### src/rtl/instr_fetch_unit.sv
// MCS-51 instruction fetch: byte-serial ROM reads assembled into an
// instruction register, with a valid/ready handshake and branch redirects.
module instr_fetch_unit #(
    parameter int ADDRWIDTH = 8,
    parameter logic [ADDRWIDTH-1:0] RESET_PC = '0
) (
    input  logic                 clk,
    input  logic                 rst,
    output logic                 rom_cs_n,
    output logic [ADDRWIDTH-1:0] rom_addr,
    input  logic [7:0]           rom_data,
    output logic                 ir_valid,
    input  logic                 ir_ready,
    output logic [7:0]           ir_op,
    output logic [7:0]           ir_b1,
    output logic [7:0]           ir_b2,
    output logic [1:0]           ir_len,
    output logic [ADDRWIDTH-1:0] ir_pc,
    output logic [ADDRWIDTH-1:0] ir_npc,
    input  logic                 br_valid,
    input  logic [ADDRWIDTH-1:0] br_target
);

    localparam logic [1:0] S_OP    = 2'd0;
    localparam logic [1:0] S_B1    = 2'd1;
    localparam logic [1:0] S_B2    = 2'd2;
    localparam logic [1:0] S_VALID = 2'd3;

    logic [1:0]           state;
    logic [ADDRWIDTH-1:0] fa;
    logic [1:0]           len_d;

    function automatic logic [1:0] op_len(input logic [7:0] op);
        logic [3:0] hi;
        logic [3:0] lo;
        hi = op[7:4];
        lo = op[3:0];
        if (op inside {8'h02, 8'h10, 8'h12, 8'h20, 8'h30, 8'h43, 8'h53,
                       8'h63, 8'h75, 8'h85, 8'h90, 8'hD5} ||
            (hi == 4'hB && lo >= 4'h4))
            op_len = 2'd3;
        else if (op inside {8'h00, 8'h03, 8'h04, 8'h13, 8'h14, 8'h22,
                            8'h23, 8'h32, 8'h33, 8'h73, 8'h83, 8'h84,
                            8'h93, 8'hA3, 8'hA4, 8'hA5, 8'hB3, 8'hC3,
                            8'hC4, 8'hD3, 8'hD4, 8'hD6, 8'hD7, 8'hE0,
                            8'hE2, 8'hE3, 8'hE4, 8'hF0, 8'hF2, 8'hF3,
                            8'hF4} ||
                 (lo >= 4'h6 && hi inside {4'h0, 4'h1, 4'h2, 4'h3, 4'h4,
                                            4'h5, 4'h6, 4'h9, 4'hC, 4'hE,
                                            4'hF}))
            op_len = 2'd1;
        else
            op_len = 2'd2;
    endfunction

    assign len_d    = op_len(rom_data);
    assign rom_addr = fa;
    assign ir_valid = (state == S_VALID);
    // The ROM is only selected while a byte is being collected.
    assign rom_cs_n = rst | (state == S_VALID);

    always_ff @(posedge clk or posedge rst) begin
        if (rst) begin
            state  <= S_OP;
            fa     <= RESET_PC;
            ir_op  <= 8'h00;
            ir_b1  <= 8'h00;
            ir_b2  <= 8'h00;
            ir_len <= 2'd1;
            ir_pc  <= RESET_PC;
            ir_npc <= RESET_PC + ADDRWIDTH'(1);
        end else if (br_valid) begin
            // Redirect drops any byte collected in this cycle.
            fa    <= br_target;
            state <= S_OP;
        end else begin
            case (state)
                S_OP: begin
                    ir_op  <= rom_data;
                    ir_pc  <= fa;
                    ir_b1  <= 8'h00;
                    ir_b2  <= 8'h00;
                    ir_len <= len_d;
                    ir_npc <= fa + ADDRWIDTH'(len_d);
                    fa     <= fa + ADDRWIDTH'(1);
                    state  <= (len_d == 2'd1) ? S_VALID : S_B1;
                end
                S_B1: begin
                    ir_b1 <= rom_data;
                    fa    <= fa + ADDRWIDTH'(1);
                    state <= (ir_len == 2'd2) ? S_VALID : S_B2;
                end
                S_B2: begin
                    ir_b2 <= rom_data;
                    fa    <= fa + ADDRWIDTH'(1);
                    state <= S_VALID;
                end
                S_VALID: begin
                    if (ir_ready)
                        state <= S_OP;
                end
                default: state <= S_OP;
            endcase
        end
    end

endmodule

### config.mk
export PLATFORM = asap7
export DESIGN_NAME = instr_fetch_unit
export DESIGN_NICKNAME = d
export VERILOG_FILES = /design/src/rtl/instr_fetch_unit.sv
export SDC_FILE = /design/constraint.sdc
export NUM_CORES = 1
export LEC_CHECK = 0
export BUFFER_PORTS_ARGS = -buffer_cell BUFx2_ASAP7_75t_R
export CORE_ASPECT_RATIO = 0.8
export CORE_UTILIZATION = 50
export CORNER = BC
export CTS_CLUSTER_SIZE = 14
export DETAILED_ROUTE_END_ITERATION = 16
export HOLD_SLACK_MARGIN = 5.0
export PLACE_DENSITY_LB_ADDON = 0.3
export SYNTH_ARGS = -nofsm -noshare
export SYNTH_HDL_FRONTEND = slang
export SYNTH_SLANG_ARGS = --single-unit
### constraint.sdc
# times in ps, capacitances in fF
create_clock -name clk -period 340 [get_ports clk]
set_input_delay 17 -clock clk [delete_from_list [all_inputs] [get_ports clk]]
set_output_delay 17 -clock clk [all_outputs]
set_load 0.5 [all_outputs]
==> impl_metrics.toml, run 1 <==
[run_status]
status = "finished clean"

[clock_network]
cts_resized = 0
cts_tree = "built"
clk_pin_slew_worst_paths_ps = 34
numCtsBuffers = 5
h-tree-depth = 2
clkSinkCount = 52
clock_latency_ps = 42
root_buffer = "BUFx2"
cts_buffer_depth = 2

[sta]
rsz0062_at_grt = "false"
worst_pin_slew_ps = 110
final_hold_viol_count = 0
timing.fmax_mhz = 3860
timing.hold.ws_ps = 5.72
min_period_ps = 259
slew_violations = 0
setup_violations = 0
relSlewSlack_pct = 65.6
tns_ps = 0
finClkSkew_ps = 4.10
finalCritPeriodShare_pct = 76.2

[layout]
seqCellArea_sq_um = 19.7
drive_gt1_share_pct = 40.5
layout_common_cells = "BUFx2 (114), INVx1 (61), DFFASRHQNx1 (52), TIEHIx1 (52), NAND2x1 (23)"
layout.cells.non_filler = 527
n_antenna_cell = 0
final_common_cell = "BUFx2"
multi_input_comb_area_sq_um = 19.5
fill_cells = 500
nNetsFinal = 487
design_area_sq_um = 54.8
area_growth_syn_to_layout_pct = 23.8

[floorplan]
dieArea_sq_um = 130
ios = 72
rows = 30
die_w_microns = 12.5
fp.dieH_microns = 10.4
start_util_pct = 52.1
core_area_sq_um = 84.9

[synthesis]
yosys-top-cells-area = "DFFASRHQNx1 (45%), INVx1 (6.0%), OA21x2 (4.6%)"
synth-seq-area-share_pct = 44.5
ys_ff_latch = 52
yosysTopAreaCell = "DFFASRHQNx1"
synth-async-reset-ratio_pct = 100
synth_ff_type = "DFFASRHQNx1"
synth_top_cell_area_share_pct = 44.5
syn_inst = 320
synth.distinct_cells = 39
syn_area_per_cell_sq_um = 0.138
syn_area_sq_um = 44.3
yosysWarningCount = 1

[routing]
wirelength_microns = 898
wl_per_cell_microns = 1.70
antenna_left = 0
drtIter0Drc = 87
via_count = 3376
first_pass_iters = 3
vias_per_cell = 6.41
drc = 0

[global_routing]
grt_pass1_wl_microns = 1440
overflow = 0
grt_pass1_vias = 3011
grt_max_degree = 37
grtUsageTotal_pct = 8.55

[setup_path]
arrival_ps = 288
required_ps = 369
critical_path.max_fanout = 8
r2r_slack_ps = 117
cp-end-kind = "flip-flop"
worst-setup-path-type = "primary input to flip-flop"
cp-start-kind = "primary input"

[place]
port_buffers = 71
placed_cell_area_sq_um = 51.4
gp_congestion = 0.571
dp_hpwl_microns = 661
placed_cells = 482

[power]
p_leak_nw = 26.7
ir_drop_mv = 4.90
power_density_mw_per_mm2 = 11900

[worst_hold_path]
min_path_type = "primary input to async pin"

[run]
cap_violations = 0
==> synthesized netlist by cell type (3+ instances only) <==
cell type,instances
BUFx2,11
OR2x2,5
OR3x1,8
AO22x1,10
OA211x2,7
NAND2x1,23
XNOR2x2,10
OAI21x1,3
INVx1,61
OA21x2,20
NOR2x1,12
DFFASRHQNx1,52
AO31x2,3
AND3x1,19
BUFx6f,7
BUFx3,3
AO21x1,21
OR4x2,3
AND2x2,15
==> final timing paths <==
kind | startpoint | to | depth (start not counted)
worst min register to register | ir_pc[3] | ir_pc[3] | 1
max in group asynchronous | rst | ir_len[0] | 4
min in group clk | br_valid | state[0] | 3
worst max-delay path | rom_data[4] | ir_npc[5] | 14
worst max register to register | state[0] | rom_addr[5] | 6
worst min-delay path | rst | rom_addr[2] | 3
==> critical path, cell delays in order <==
cell,delay (ps)
BUFx2,11
BUFx2,12
BUFx2,21
INVx1,25
OA211x2,27
AOI221x1,10
OR3x2,33
NOR3x1,20
NOR2x1,14
FAx1,26
OR4x1,23
XNOR2x2,22
AND2x2,14
AO21x1,11
==> registers in the layout, indices dropped and copies added, names as in the netlist <==
register and cells:
ir_op 8, ir_b1 8, ir_pc 8, ir_b2 8, ir_npc 8, rom_addr 8, ir_len 2, state 2
==> per-stage QoR <==
step / worst slack, ps / util, % / power (W)
6_report: 81.0 / 64.6 / 0.000653
5_1_grt: 77.7 / 64.6 / 0.000676
4_1_cts: 88.2 / 64.0 / 0.000653
3_5_place_dp: 55.1 / 60.5 / 0.000536
3_3_place_gp: 60.8 / 60.5 / 0.000533
2_1_floorplan: 85.9 / - / 0.000468
==> layer usage <==
layer  vias up  wire (microns)  share of wire, %  GRT usage (%)
M4          42             113                13           2.91
M6           0               0                 0              0
M5           0              32               3.6           2.43
M1        1270               -                 -              -
M3         251             409                46           15.1
M2        1813             342                38           22.0
M7           -               0                 0              0
==> cell families after synthesis <==
group                    synth area share (%)
flip-flops                               44.5
other                                  0.0988
AND/OR/NAND/NOR                          20.0
buffers and inverters                    11.3
AO/OA/AOI/OAI                            19.6
XOR/XNOR                                 3.99
adder cells (fa/ha/maj)                 0.461
==> timing repair <==
action                                 CTS  global route
hold buffers                            30             7
endpoints found under the hold margin   37             7
setup buffers                            0             0
==> layout make-up <==
cell class,count,share of cell area [%]
Timing Repair Buffer,110,14.8
Multi-Input combinational cell,183,35.6
Sequential cell,52,36.0
Inverter,62,5.00
Tie cell,52,4.15
Clock inverter,1,0.160
Tap cell,60,3.19
Clock buffer,7,1.12
==> power breakdown <==
part           internal (W)  switching (W)  leakage [nW]
clock             0.0000393      0.0000740         0.478
sequential         0.000257      0.0000295          6.01
combinational      0.000137       0.000115          20.2
Power figures use the tool's default switching activity.
==> run 2, diff against run 1 <==
clock period = 210 ps   (was 340 ps; I/O delays follow)
==> impl_metrics.toml, run 2 (synthesis results as in run 1) <==
[place]
port_buffers = 71
placed_cell_area_sq_um = 55.5
gp_congestion = 0.636
dp_hpwl_microns = 724
place_ws_ps = -47.7

[clock_network]
h-tree-depth = 2
cts_tree = "built"
root_buffer = "BUFx2"
numCtsBuffers = 5
clkSinkCount = 52
cts_buffer_depth = 2
clk_pin_slew_worst_paths_ps = 32
clock_latency_ps = 41

[floorplan]
dieArea_sq_um = 130
core_area_sq_um = 84.9
start_util_pct = 52.1
fp.dieH_microns = 10.4
rows = 30
die_w_microns = 12.5
ios = 72

[setup_path]
r2r_slack_ps = 8
rr_worst_depth = 8
cp-start-kind = "primary input"
required_ps = 239
crit_start = "rom_data[7]"
arrival_ps = 236
reg2reg_to = "rom_addr[4]"
worst-setup-path-type = "primary input to flip-flop"
cp-end-kind = "flip-flop"
r2r-start = "state[0]"
critical_path.max_fanout = 6

[layout]
n_antenna_cell = 0
design_area_sq_um = 60.1
final_common_cell = "BUFx2"
layout_common_cells = "BUFx2 (116), INVx1 (58), DFFASRHQNx1 (52), TIEHIx1 (52), BUFx3 (42)"
drive_gt1_share_pct = 47.6
area_growth_syn_to_layout_pct = 35.9
nNetsFinal = 540

[sta]
finClkSkew_ps = 3.45
setup_slack_ps = 2.32
rsz0062_at_grt = "false"
min_period_ps = 208
slew_violations = 0
finalCritPeriodShare_pct = 98.9
timing.fmax_mhz = 4820
worst_pin_slew_ps = 80.8
setup_violations = 0
final_hold_viol_count = 0
tns_ps = 0
relSlewSlack_pct = 74.7

[power]
p_sw_share_pct = 32.4
pwr-share-clk_pct = 16.5
p_seq_share_pct = 40.6
pwr-share-comb_pct = 42.9
power_density_mw_per_mm2 = 18500
p_leak_nw = 31.2
power_switching_w = 0.000360
p_int_w = 0.000750
ir_drop_mv = 8.33

[global_routing]
busiest_layer = "M2"
m2_usage_pct = 23.2
grt_max_degree = 53
grt_pass1_vias = 3223
grtUsageTotal_pct = 9.07
grt_pass1_wl_microns = 1540
m3_usage_pct = 16.2
overflow = 0
grtUsagem4_pct = 3.10

[routing]
first_pass_iters = 4
vias_per_cell = 6.35
wirelength_microns = 966
drc = 0
antenna_left = 0
drtIter0Drc = 72
via_count = 3677
wl_per_cell_microns = 1.67

[worst_hold_path]
holdPathEnd = "ir_op[5]"
min_delay_path_depth = 5
min_path_type = "primary input to flip-flop"
min_from = "rom_data[5]"

[run_status]
status = "finished clean"

[run]
cap_violations = 0
## run 2: changes by cell type in the layout (fill, tap and decap cells not counted), sizes merged
cell | previous run | this run
BUF | 117 | 170
INV | 63 | 62
## run 2: worst max path at each step
stage / endpoint / slack [ps] / cells past startpoint
CTS: ir_npc[5] / 0.3 / 13
finish: ir_npc[5] / 2 / 12
floorplan: ir_npc[5] / -34 / 12
global route: ir_npc[5] / 0.3 / 12
detailed placement: ir_npc[5] / -48 / 13
global placement: ir_npc[5] / -43 / 13
## run 2: repair_timing
item	in CTS	in global routing
resized for setup	8	12
hold endpoints to repair	73	6
gates cloned	0	0
hold buffers	40	6
pin swaps	4	12
setup buffers	0	1
endpoints found under the setup margin	3	3
## run 2: cell type report
| cell class | instances | area, sq um |
|---|---|---|
| clock buffer | 7 | 0.671 |
| fill | 473 | 24.7 |
| sequential | 52 | 19.7 |
| tap | 60 | 1.75 |
| multi-input combinational | 183 | 19.7 |
| tie | 52 | 2.27 |
| timing repair buffer | 163 | 13.2 |
| inverter | 62 | 2.78 |
## run 2: critical path: stages
cell and delay, ps:
BUFx2 16, BUFx3 19, AND4x2 25, AND3x1 19
OR3x4 20, NOR3x2 13, NOR2x1 11, FAx1 18
OR4x1 33, XNOR2x2 23, AND2x2 14, AO21x1 11
## run 2: layer usage
metal	wire, microns	part of all wire [%]	vias up
M1	-	-	1374
M2	353	37	1957
M3	429	44	301
M4	145	15	45
M5	38	3.9	0
M6	0	0	0
M7	0	0	-
## run 2: metrics by stage
step	hold WS, ps	util (%)	instances	power, W
global placement	23.8	65.4	525	0.000903
floorplan	10.9	-	371	0.000761
detailed placement	24.1	65.4	525	0.000909
finish	6.44	70.9	579	0.00111
CTS	5.14	69.9	572	0.00111
global route	4.72	70.9	579	0.00115
## run 2: power by group through the flow
stage	clock (W)	combinational (W)	sequential (W)
4_1_cts	0.000185	0.000472	0.000451
5_1_grt	0.000195	0.000499	0.000455
3_3_place_gp	0	0.000443	0.000459
2_1_floorplan	0	0.000307	0.000454
3_5_place_dp	0	0.000448	0.000461
6_report	0.000183	0.000476	0.000451
